**src/rtl/bias_feeder_if.sv**
```systemverilog
// bias_feeder_if: bias load port and accumulator stream port of the bias feeder
interface bias_feeder_if #(
    parameter int DATA_W = 16,
    parameter int COL_W  = 3
);
    logic                     clear_i;
    logic                     load_valid_i;
    logic signed [DATA_W-1:0] load_data_i;
    logic                     load_ready_o;
    logic                     valid_i;
    logic signed [DATA_W-1:0] data_i;
    logic                     valid_o;
    logic signed [DATA_W-1:0] data_o;
    logic signed [DATA_W-1:0] bias_o;
    logic [COL_W-1:0]         col_o;
    logic                     stream_ready_o;
    logic                     err_o;

    modport master (
        output clear_i, load_valid_i, load_data_i, valid_i, data_i,
        input  load_ready_o, valid_o, data_o, bias_o, col_o, stream_ready_o, err_o
    );

    modport slave (
        input  clear_i, load_valid_i, load_data_i, valid_i, data_i,
        output load_ready_o, valid_o, data_o, bias_o, col_o, stream_ready_o, err_o
    );
endinterface

```
**src/rtl/bias_feeder.sv**
```systemverilog
// bias_feeder: stores per-column biases and re-times the accumulator stream with its column's bias
module bias_feeder #(
    parameter int NUM_COLS = 8,
    parameter int DATA_W   = 16,
    parameter int COL_W    = $clog2(NUM_COLS)
) (
    input logic          clk_i,
    input logic          rst_i,
    bias_feeder_if.slave bus
);
    typedef enum logic {LOAD, STREAM} state_t;

    localparam logic [COL_W-1:0] LAST = COL_W'(NUM_COLS - 1);

    state_t                   state;
    logic signed [DATA_W-1:0] bias [NUM_COLS];
    logic [COL_W-1:0]         load_ptr;
    logic [COL_W-1:0]         col;

    always_ff @(posedge clk_i) begin
        if (rst_i) begin
            state              <= LOAD;
            load_ptr           <= '0;
            col                <= '0;
            for (int i = 0; i < NUM_COLS; i++) bias[i] <= '0;
            bus.valid_o        <= 1'b0;
            bus.data_o         <= '0;
            bus.bias_o         <= '0;
            bus.col_o          <= '0;
            bus.err_o          <= 1'b0;
            bus.load_ready_o   <= 1'b1;
            bus.stream_ready_o <= 1'b0;
        end else if (bus.clear_i) begin
            // clear keeps the last data/bias/col visible but drops everything else
            state              <= LOAD;
            load_ptr           <= '0;
            col                <= '0;
            for (int i = 0; i < NUM_COLS; i++) bias[i] <= '0;
            bus.valid_o        <= 1'b0;
            bus.err_o          <= 1'b0;
            bus.load_ready_o   <= 1'b1;
            bus.stream_ready_o <= 1'b0;
        end else begin
            bus.valid_o <= 1'b0;
            if (state == LOAD) begin
                if (bus.valid_i) bus.err_o <= 1'b1;
                if (bus.load_valid_i) begin
                    bias[load_ptr] <= bus.load_data_i;
                    load_ptr       <= (load_ptr == LAST) ? '0 : load_ptr + 1'b1;
                    if (load_ptr == LAST) begin
                        state              <= STREAM;
                        bus.load_ready_o   <= 1'b0;
                        bus.stream_ready_o <= 1'b1;
                    end
                end
            end else if (bus.valid_i) begin
                bus.valid_o <= 1'b1;
                bus.data_o  <= bus.data_i;
                bus.bias_o  <= bias[col];
                bus.col_o   <= col;
                col         <= (col == LAST) ? '0 : col + 1'b1;
            end
        end
    end
endmodule

```
**src/flat_wrapper.sv**
```systemverilog
// flat-port wrapper written by rule: the top's interface ports become plain ports
module bias_feeder_flat 
#(
    parameter int NUM_COLS = 8,
    parameter int DATA_W   = 16,
    parameter int COL_W    = $clog2(NUM_COLS)
)
  (clk_i, rst_i, bus_clear_i, bus_load_valid_i, bus_load_data_i, bus_valid_i, bus_data_i, bus_load_ready_o, bus_valid_o, bus_data_o, bus_bias_o, bus_col_o, bus_stream_ready_o, bus_err_o);
  bias_feeder_if #(.DATA_W(DATA_W), .COL_W(COL_W)) bus_i ();
  input logic clk_i;
  input logic rst_i;
  input wire logic [$bits(bus_i.clear_i)-1:0] bus_clear_i;
  input wire logic [$bits(bus_i.load_valid_i)-1:0] bus_load_valid_i;
  input wire logic [$bits(bus_i.load_data_i)-1:0] bus_load_data_i;
  input wire logic [$bits(bus_i.valid_i)-1:0] bus_valid_i;
  input wire logic [$bits(bus_i.data_i)-1:0] bus_data_i;
  output wire logic [$bits(bus_i.load_ready_o)-1:0] bus_load_ready_o;
  output wire logic [$bits(bus_i.valid_o)-1:0] bus_valid_o;
  output wire logic [$bits(bus_i.data_o)-1:0] bus_data_o;
  output wire logic [$bits(bus_i.bias_o)-1:0] bus_bias_o;
  output wire logic [$bits(bus_i.col_o)-1:0] bus_col_o;
  output wire logic [$bits(bus_i.stream_ready_o)-1:0] bus_stream_ready_o;
  output wire logic [$bits(bus_i.err_o)-1:0] bus_err_o;
  assign bus_i.clear_i = bus_clear_i;
  assign bus_i.load_valid_i = bus_load_valid_i;
  assign bus_i.load_data_i = bus_load_data_i;
  assign bus_i.valid_i = bus_valid_i;
  assign bus_i.data_i = bus_data_i;
  assign bus_load_ready_o = bus_i.load_ready_o;
  assign bus_valid_o = bus_i.valid_o;
  assign bus_data_o = bus_i.data_o;
  assign bus_bias_o = bus_i.bias_o;
  assign bus_col_o = bus_i.col_o;
  assign bus_stream_ready_o = bus_i.stream_ready_o;
  assign bus_err_o = bus_i.err_o;
  bias_feeder #(.NUM_COLS(NUM_COLS), .DATA_W(DATA_W), .COL_W(COL_W)) u_core (.clk_i(clk_i), .rst_i(rst_i), .bus(bus_i));
endmodule
```
**config.mk**
```make
export PLATFORM = asap7
export DESIGN_NAME = bias_feeder_flat
export DESIGN_NICKNAME = d
export VERILOG_FILES = /design/src/rtl/bias_feeder_if.sv /design/src/rtl/bias_feeder.sv /design/src/flat_wrapper.sv
export SDC_FILE = /design/constraint.sdc
export NUM_CORES = 1
export LEC_CHECK = 0
export ABC_AREA = 1
export BUFFER_PORTS_ARGS = -buffer_cell BUFx2_ASAP7_75t_R
export CAP_MARGIN = 5
export CORE_ASPECT_RATIO = 1.75
export CORE_MARGIN = 1.2
export CORE_UTILIZATION = 60
export CORNER = TC
export DETAILED_ROUTE_END_ITERATION = 6
export GPL_ROUTABILITY_DRIVEN = 0
export PLACE_DENSITY = 0.89
export SYNTH_ARGS = -nofsm -noshare
export SYNTH_HDL_FRONTEND = slang
export SYNTH_SLANG_ARGS = --single-unit
```
**constraint.sdc**
```tcl
# times in ps, capacitances in fF
create_clock -name clk_i -period 330 [get_ports clk_i]
set_input_delay 16.5 -clock clk_i [delete_from_list [all_inputs] [get_ports clk_i]]
set_output_delay 16.5 -clock clk_i [all_outputs]
set_load 2 [all_outputs]
```
==> impl_metrics.ini, run 1 <==
[drt]
total_number_of_vias = 7936
vias_per_cell = 6.91
drtPass1Iterations = 3
first_iter_violations = 123
wire_per_inst_um = 2.04
route.detailed.drc = 0
route.antenna.remaining_nets = 0
drt-total-wl_um = 2350

[timing]
drv_slew = 0
finalSetupViolCount = 0
max_freq_mhz = 3400
worst-slew-pin-transition_ps = 205
holdWs_ps = 3.14
clock-skew-final_ps = 6.56
fin_tns_setup_ps = 0
slew_headroom_pct = 36.1
fin_crit_sh_pct = 89.2
post-route-min-period_ps = 294
final.setup.worst_slack_ps = 35.5
unrepaired_setup_endpoints_after_global_routing = false
hold_violations = 0

[cells_and_area]
design.final.nets = 1039
postLayoutCellArea_um2 = 138
num_antenna_cells = 0
ff_latch_area_um2 = 50.8
final_layout_size_suffix_gt1_share_pct = 32.0
syn_to_final_growth_pct = 19.3
final_util_pct = 73.2
fillCellCount = 774
multi_input_combinational_cell_area_um2 = 55.9

[setup_path]
critical_path.slowest_cell = DFFHQNx1_ASAP7_75t_R
maximum_fanout_along_the_worst_path = 16
arr_time_crit_path_ps = 373
cp_cell_sequence = NAND2x2, NOR2x2, BUFx3, AND2x2, AO22x1, BUFx2
reg2regPathDepth = 6
path_class = reg2reg
critical_path.reg2reg.startpoint = u_core.state$_SDFF_PP0_
cp-end-kind = register
timing.rr.end = u_core.bias[1][7]$_SDFFCE_PN0P_
critPathMaxStageDelay_ps = 71
timing.critical_path.required_ps = 408
timing.reg2reg.setup_slack_ps = 36
worst_setup_start_kind = register

[synthesis]
synth_top_area_share_pct = 43.8
postSynthAreaPerCell_um2 = 0.141
yosys_register_bits = 174
netlist_area_um2 = 116
biggest_area_consumer_among_synthesized_cells = DFFHQNx1_ASAP7_75t_R
yosysUniqueCellTypes = 28
synth.yosys.warnings = 1
syn_inst = 819
cell_types_occupying_the_most_area_after_synthesis = DFFHQNx1_ASAP7_75t_R (44%), OAI22x1_ASAP7_75t_R (10%), OAI21x1_ASAP7_75t_R (8.2%), NOR2x1_ASAP7_75t_R (6.5%), AOI21x1_ASAP7_75t_R (3.5%)
seq_area_frac_synth_pct = 43.8
synth.net_count = 856

[clock_network]
clkSinkCount = 174
clock_tree.root_cell = BUFx4_ASAP7_75t_R
worst_skew_pair.late_latency_ps = 86
htree_num_levels = 4
post-cts-setup-buffers = 0
max-clock-path-buffers = 2
tritoncts = done
cts_inserted_buffers = 17
clk_transition_reported_paths_ps = 17

[placement]
dp_worst_setup_slack_ps = 58.9
detailed_place.area_um2 = 122
place_hpwl_um = 1560
count_of_buffers_inserted_at_the_top_level_ports = 75

[pwr]
powerDensity_nw_per_um2 = 9710
p_leak_nw = 127
max-vdd-ir-drop_mv = 7.56

[global_routing]
grt_start_max_net_pins = 35
most_used_routing_layer = M3
groute.layer.m4.usage_pct = 2.15
grt.m3_usage_pct = 24.0
grt_overflow_total = 0
gr-usage-all-layers_pct = 10.9
grt.m2_usage_pct = 23.8
first_global_vias = 7622
grt_first_pass_wirelength_um = 3810

[flow_run]
max_cap_violations = 0

[floorplan]
dieArea_um2 = 268
core-area_um2 = 189
ios = 76
initial_utilization_pct = 61.4
placementRows = 67
fp.dieH_um = 20.8
floorplan.die.width_um = 12.9

[outcome]
run_status = finished clean

[hold_path]
worst_hold_path_cell_count = 4
whs_endpoint = u_core.bus.col_o[0]$_SDFFE_PP0P_
hp-class = in2reg
worstHoldStart = bus_clear_i
-- cells by family (layout without fill, tap and decap cells) --
family | after synthesis | after routing | share of synthesized area [%]
AOI/OAI and AO/OA | 288 | 288 | 31.1
xor gates and xnor gates | 1 | 1 | 0.139
buffers and inverters | 153 | 349 | 7.89
DFF | 174 | 174 | 43.8
and+or+nand+nor | 203 | 203 | 17.0
-- sequential cells by signal, summed over array words and instances (netlist names), 3 cells and up --
register,flops
u_core.col,3
u_core.bus.col_o,3
u_core.bias,128
u_core.load_ptr,3
u_core.bus.data_o,16
u_core.bus.bias_o,16
-- through the flow --
stage | power, mW | instances
after CTS | 1.34 | 1149
after global placement | 0.708 | 994
final | 1.34 | 1149
after detailed placement | 0.709 | 994
after floorplan | 0.693 | 819
after global routing | 1.36 | 1149
-- cells in the mapped netlist, drive strengths merged --
master / number
AOI21: 35
OR3: 2
NAND2: 44
OAI22: 80
AND2: 22
INV: 98
NOR2: 88
XOR2: 1
AO21: 23
AO22: 16
BUF: 55
AOI211: 18
AND3: 28
OAI21: 81
NOR3: 1
NAND3: 16
DFFHQN: 174
OA21: 35
AND4: 2
-- layer usage --
layer,wire length [um],vias to the layer above,share of wire [%]
M5,51,0,2.2
M2,792,4268,34
M1,-,3134,-
M4,240,56,10
M6,0,0,0
M3,1260,478,54
M7,0,-,0
-- critical path: cells and delay by family, from the launching register on --
kind	cells	cell delay, ps
simple gates	3	114
compound gates	1	34
buf+inv	2	61
flops	1	71
-- cell usage in the layout (no fill, tap or decap), drive strengths merged --
master	instances
XOR2	1
AO21	23
AOI211	18
AND2	22
OA21	35
INV	103
AND3	28
AO22	16
OAI22	80
NOR3	1
NAND2	44
OAI21	81
NOR2	88
DFFHQN	174
OR3	2
AND4	2
BUF	245
CKINVDC	1
AOI21	35
NAND3	16
-- what timing repair did --
item / 4_1_cts / 5_1_grt
hold buffers: 123 / 0
hold endpoints to repair: 172 / 0
gates resized for setup: 0 / 0
-- worst max path at each step --
stage,slack [ps],from,cells after the start,to
floorplan,70,u_core.state$_SDFF_PP0_,6,u_core.bias[4][11]$_SDFFCE_PN0P_
global placement,64,u_core.col[0]$_SDFFE_PP0P_,5,u_core.bus.bias_o[10]$_SDFFE_PP0P_
detailed placement,59,u_core.col[0]$_SDFFE_PP0P_,5,u_core.bus.bias_o[9]$_SDFFE_PP0P_
CTS,42,u_core.state$_SDFF_PP0_,7,u_core.bias[0][9]$_SDFFCE_PN0P_
global route,30,u_core.state$_SDFF_PP0_,6,u_core.bias[1][8]$_SDFFCE_PN0P_
finish,36,u_core.state$_SDFF_PP0_,6,u_core.bias[1][7]$_SDFFCE_PN0P_
-- report_power, final --
part | internal [mW] | switching (mW)
Sequential | 0.629 | 0.00263
Clock | 0.388 | 0.244
Combinational | 0.0292 | 0.0459
Total | 1.05 | 0.293
-- cell type report --
cell class / count / share of cell area [%]
multi-input cells: 492 / 40.5
well taps: 134 / 2.83
clock buffers: 26 / 4.29
flip-flops and latches: 174 / 36.8
clock inverters: 6 / 0.560
inverters: 98 / 3.19
repair buffers: 219 / 11.9
Power figures use the tool's default switching activity.
==> inputs of run 2 (changes only) <==
--- a/config.mk
+++ b/config.mk
@@ -12,9 +12,10 @@
 export CORE_MARGIN = 1.2
 export CORE_UTILIZATION = 60
 export CORNER = TC
+export CTS_BUF_LIST = BUFx16f_ASAP7_75t_R
 export DETAILED_ROUTE_END_ITERATION = 6
 export GPL_ROUTABILITY_DRIVEN = 0
-export PLACE_DENSITY = 0.89
+export PLACE_DENSITY = 0.9
 export SYNTH_ARGS = -nofsm -noshare
 export SYNTH_HDL_FRONTEND = slang
 export SYNTH_SLANG_ARGS = --single-unit
==> run 2 against run 1 <==
- die area stayed put
- design area is 2.2% lower
- clock skew is 2.4 ps higher
- power is 8.6% higher
- first-iteration DRC count is 37% lower
- highest routed layer unchanged
- critical endpoint is now u_core.bias[7][8]$_SDFFCE_PN0P_
==> impl_metrics.ini, run 2 (synthesis results as in run 1) <==
[outcome]
run_status = finished clean

[setup_path]
cp-end-kind = register
timing.critical_path.required_ps = 377
arr_time_crit_path_ps = 333
path_class = reg2reg
maximum_fanout_along_the_worst_path = 17
worst_setup_start_kind = register

[cells_and_area]
layout_top_registers = u_core.bias: 128 flops, u_core.bus.bias_o: 16 flops, u_core.bus.data_o: 16 flops
design.final.nets = 969
mostFrequentLayoutCell = DFFHQNx1_ASAP7_75t_R
syn_to_final_growth_pct = 16.7
ff_latch_area_um2 = 50.8
largest-register = u_core.bias
multi_input_combinational_cell_area_um2 = 55.9
largest_reg_flops = 128
fillCellCount = 821
final_layout_size_suffix_gt1_share_pct = 27.0
final_util_pct = 71.6
layout.cells.most_common_list = DFFHQNx1_ASAP7_75t_R (173), BUFx2_ASAP7_75t_R (128), INVx1_ASAP7_75t_R (93)
num_antenna_cells = 0

[drt]
wire_per_inst_um = 2.15
drt-total-wl_um = 2320
drtPass1Iterations = 4
total_number_of_vias = 7711
route.antenna.remaining_nets = 0
vias_per_cell = 7.15
first_iter_violations = 77
route.detailed.drc = 0

[floorplan]
core-area_um2 = 189
placementRows = 67
fp.dieH_um = 20.8
initial_utilization_pct = 61.4
dieArea_um2 = 268
ios = 76
floorplan.die.width_um = 12.9

[global_routing]
grt_start_max_net_pins = 51
groute.layer.m4.usage_pct = 2.19
grt.m3_usage_pct = 24.3
grt.m2_usage_pct = 22.9
gr-usage-all-layers_pct = 10.8
most_used_routing_layer = M3
grt_overflow_total = 0
first_global_vias = 7379
grt_first_pass_wirelength_um = 3750

[clock_network]
cts_inserted_buffers = 17
clkSinkCount = 174
clk_transition_reported_paths_ps = 15
worst_skew_pair.late_latency_ps = 63
post-cts-setup-buffers = 0
max-clock-path-buffers = 2
htree_num_levels = 4
tritoncts = done
clock_tree.root_cell = BUFx16f_ASAP7_75t_R

[pwr]
p_leak_nw = 123
max-vdd-ir-drop_mv = 7.34
powerDensity_nw_per_um2 = 10800

[flow_run]
max_cap_violations = 0

[hold_path]
hp-class = in2reg

[timing]
max_freq_mhz = 3500
worst-slew-pin-transition_ps = 198
hold_violations = 0
fin_tns_setup_ps = 0
drv_slew = 0
fin_crit_sh_pct = 86.6
clock-skew-final_ps = 8.93
post-route-min-period_ps = 286
slew_headroom_pct = 38.2
finalSetupViolCount = 0
unrepaired_setup_endpoints_after_global_routing = false

[placement]
count_of_buffers_inserted_at_the_top_level_ports = 75
place_hpwl_um = 1580
==> run 2: worst max-delay path, cell delays in order, from the launching register on <==
cell and delay, ps:
DFFHQNx1_ASAP7_75t_R 72, NAND2x2_ASAP7_75t_R 35, NOR2x2_ASAP7_75t_R 32, BUFx3_ASAP7_75t_R 41, NAND2x2_ASAP7_75t_R 59, OAI22x1_ASAP7_75t_R 22
==> run 2: worst paths after layout <==
| kind | start | end | slack [ps] | depth (start not counted) |
|---|---|---|---|---|
| setup / recovery | u_core.state$_SDFF_PP0_ | u_core.bias[7][8]$_SDFFCE_PN0P_ | 44 | 5 |
| hold / removal | bus_load_data_i[11] | u_core.bias[0][11]$_SDFFCE_PN0P_ | 2 | 4 |
| setup reg to reg | u_core.state$_SDFF_PP0_ | u_core.bias[7][8]$_SDFFCE_PN0P_ | 44 | 5 |
| hold reg to reg | u_core.bias[0][7]$_SDFFCE_PN0P_ | u_core.bias[0][7]$_SDFFCE_PN0P_ | 52 | 1 |
==> run 2: final cells by class <==
type                    count  area share (%)
repair buffers            149            8.36
flip-flops and latches    174            37.6
multi-input cells         492            41.4
well taps                 134            2.89
inverters                  98            3.26
clock inverters            10            1.30
clock buffers              22            5.23
==> run 2: stage by stage <==
step	hold slack [ps]	total power [mW]	instance area (um2)	cells	setup slack [ps]
floorplan	19.8	0.693	116	819	69.9
global placement	44.0	0.709	122	994	65.4
detailed placement	44.1	0.709	122	994	60.9
CTS	2.09	1.46	135	1079	47.3
global route	2.39	1.48	135	1079	37.9
finish	2.48	1.46	135	1079	44.1
==> run 2: what timing repair did <==
| action | in CTS | in global routing |
|---|---|---|
| hold endpoints to repair | 79 | 0 |
| resized for setup | 0 | 0 |
| hold buffers | 53 | 0 |
==> run 2: power breakdown <==
group / leakage, nW / switching [mW] / total, mW / internal (mW)
clock: 12.3 / 0.282 / 0.752 / 0.470
sequential: 38.1 / 0.00258 / 0.636 / 0.633
combinational: 72.1 / 0.0439 / 0.0671 / 0.0231
==> run 2: layer usage <==
| metal | routed length [um] | share of wire (%) |
|---|---|---|
| M7 | 0 | 0 |
| M6 | 0 | 0 |
| M5 | 50 | 2.2 |
| M4 | 207 | 8.9 |
| M3 | 1280 | 55 |
| M2 | 786 | 34 |
==> inputs of run 3 (changes only) <==
--- a/config.mk
+++ b/config.mk
@@ -6,11 +6,13 @@
 export NUM_CORES = 1
 export LEC_CHECK = 0
 export ABC_AREA = 1
-export BUFFER_PORTS_ARGS = -buffer_cell BUFx2_ASAP7_75t_R
+export BUFFER_PORTS_ARGS = -buffer_cell BUFx4_ASAP7_75t_R
 export CAP_MARGIN = 5
+export CELL_PAD_IN_SITES_DETAIL_PLACEMENT = 2
+export CELL_PAD_IN_SITES_GLOBAL_PLACEMENT = 2
 export CORE_ASPECT_RATIO = 1.75
 export CORE_MARGIN = 1.2
-export CORE_UTILIZATION = 60
+export CORE_UTILIZATION = 41
 export CORNER = TC
 export CTS_BUF_LIST = BUFx16f_ASAP7_75t_R
 export DETAILED_ROUTE_END_ITERATION = 6
==> run 3 against run 2 <==
- maximum frequency down 0.29%
- clock skew rose by 0.68 ps
- via count down 2.3%
- sequential share of layout area increased by 0.22 points
- sequential power barely moved
==> impl_metrics.ini, run 3 (synthesis results as in run 1) <==
[outcome]
run_status = finished clean

[timing]
fin_crit_sh_pct = 86.9
hold_violations = 0
worst-slew-pin-transition_ps = 190
clock-skew-final_ps = 9.60
post-route-min-period_ps = 287
drv_slew = 0
slew_headroom_pct = 40.5
unrepaired_setup_endpoints_after_global_routing = false
fin_tns_setup_ps = 0
max_freq_mhz = 3490
final.setup.worst_slack_ps = 43.3
finalSetupViolCount = 0

[drt]
drt-total-wl_um = 2580
route.layer.m2.wl_um = 1010
route.detailed.drc = 0
total_number_of_vias = 7537
total_m4_wirelength_after_detailed_routing_um = 123
route.antenna.remaining_nets = 0
drtPass1Iterations = 4
wire_per_inst_um = 2.37
first_iter_violations = 152
route.m3.wl_um = 1390
vias_per_cell = 6.95

[global_routing]
first_global_vias = 7623
grt_overflow_total = 0
gr-usage-all-layers_pct = 8.71
grt_first_pass_wirelength_um = 4110
grt_start_max_net_pins = 51

[floorplan]
core-area_um2 = 276
floorplan.die.width_um = 15.1
placementRows = 81
dieArea_um2 = 372
initial_utilization_pct = 41.9
fp.dieH_um = 24.6
ios = 76

[cells_and_area]
final_util_pct = 48.6
mostFrequentLayoutCell = DFFHQNx1_ASAP7_75t_R
layout.cells.most_common_list = DFFHQNx1_ASAP7_75t_R (173), INVx1_ASAP7_75t_R (96), NOR2x1_ASAP7_75t_R (86)
final_layout_size_suffix_gt1_share_pct = 24.9
design.final.nets = 948
syn_to_final_growth_pct = 16.0
layout_top_registers = u_core.bias: 128 flops, u_core.bus.bias_o: 16 flops, u_core.bus.data_o: 16 flops
largest_reg_flops = 128
largest-register = u_core.bias
num_antenna_cells = 0

[clock_network]
max-clock-path-buffers = 2
clk_transition_reported_paths_ps = 12
clock_tree.root_cell = BUFx16f_ASAP7_75t_R
htree_num_levels = 4
tritoncts = done
worst_skew_pair.late_latency_ps = 64
cts_inserted_buffers = 17
post_cts_resized = 0
post-cts-setup-buffers = 0
clkSinkCount = 174

[setup_path]
arr_time_crit_path_ps = 336
maximum_fanout_along_the_worst_path = 16
path_class = reg2reg
cp-end-kind = register
timing.critical_path.required_ps = 379
worst_setup_start_kind = register

[pwr]
p_switching_mw = 0.300
p_clk_share_pct = 47.4
seq_power_share_pct = 47.5
powerDensity_nw_per_um2 = 9980
p_leak_nw = 124
power.share.switching_pct = 22.4
proportion_of_power_drawn_by_combinational_gates_pct = 5.0
max-vdd-ir-drop_mv = 4.74
power_report.internal_total_mw = 1.04

[flow_run]
max_cap_violations = 0

[hold_path]
hp-class = in2reg

[placement]
count_of_buffers_inserted_at_the_top_level_ports = 75
dp_worst_setup_slack_ps = 63.5
place_hpwl_um = 1870
-- run 3: cell types whose count changed in the layout (fill, tap and decap cells not counted), moves of 3 or more --
cell and delta:
INVx2_ASAP7_75t_R +5, BUFx4_ASAP7_75t_R +75, BUFx3_ASAP7_75t_R -3, BUFx2_ASAP7_75t_R -94, INVx1_ASAP7_75t_R +3, BUFx16f_ASAP7_75t_R -4, CKINVDCx5p33_ASAP7_75t_R -4
-- run 3: critical path, cell delays in order (launching register included) --
cell and delay (ps):
DFFHQNx1_ASAP7_75t_R 65, INVx1_ASAP7_75t_R 38, AND3x1_ASAP7_75t_R 54, AO21x1_ASAP7_75t_R 30
BUFx3_ASAP7_75t_R 41, OAI22x1_ASAP7_75t_R 25
-- run 3: routing by layer --
| layer | part of all wire (%) | vias up | track usage, % |
|---|---|---|---|
| M7 | 0 | - | 0 |
| M1 | - | 2951 | - |
| M6 | 0 | 0 | 0 |
| M3 | 54 | 229 | 19.4 |
| M4 | 4.8 | 38 | 1.70 |
| M5 | 2.2 | 0 | 2.50 |
| M2 | 39 | 4319 | 18.4 |
-- run 3: power groups by stage --
stage,clock network (mW),logic (mW),registers [mW]
after floorplan,0,0.0399,0.653
after global placement,0,0.0600,0.653
after detailed placement,0,0.0607,0.653
after CTS,0.641,0.0680,0.637
after global routing,0.659,0.0708,0.636
final,0.635,0.0675,0.637
-- run 3: path summary, 6_finish.rpt --
| check | start | end | depth (start not counted) | slack [ps] |
|---|---|---|---|---|
| worst min-delay path | bus_data_i[4] | u_core.bus.data_o[4]$_SDFFE_PP0P_ | 3 | 6 |
| worst min register to register | u_core.bias[4][3]$_SDFFCE_PN0P_ | u_core.bias[4][3]$_SDFFCE_PN0P_ | 1 | 51 |
| worst max-delay path | u_core.load_ptr[2]$_SDFFE_PP0P_ | u_core.bias[7][10]$_SDFFCE_PN0P_ | 5 | 43 |
| worst max register to register | u_core.load_ptr[2]$_SDFFE_PP0P_ | u_core.bias[7][10]$_SDFFCE_PN0P_ | 5 | 43 |
-- run 3: final cells by class --
class / instances / area (um2)
multi-input cells: 492 / 55.9
clock inverters: 13 / 0.744
well taps: 162 / 4.72
flip-flops and latches: 174 / 50.8
fillers: 1728 / 142
inverters: 98 / 4.40
repair buffers: 128 / 12.0
clock buffers: 18 / 5.77
-- run 3: repair_timing --
item | in CTS | in global routing
hold endpoints to repair | 70 | 0
hold buffers | 34 | 0
setup endpoints to repair | 0 | 0
-- run 3: through the flow --
stage | total power, mW | instance area, um2 | instances | hold slack [ps]
after floorplan | 0.693 | 116 | 819 | 19.8
after global placement | 0.713 | 125 | 1020 | 50.5
after detailed placement | 0.714 | 125 | 1020 | 51.1
after CTS | 1.35 | 134 | 1085 | 1.45
after global routing | 1.37 | 134 | 1085 | 3.39
final | 1.34 | 134 | 1085 | 5.68
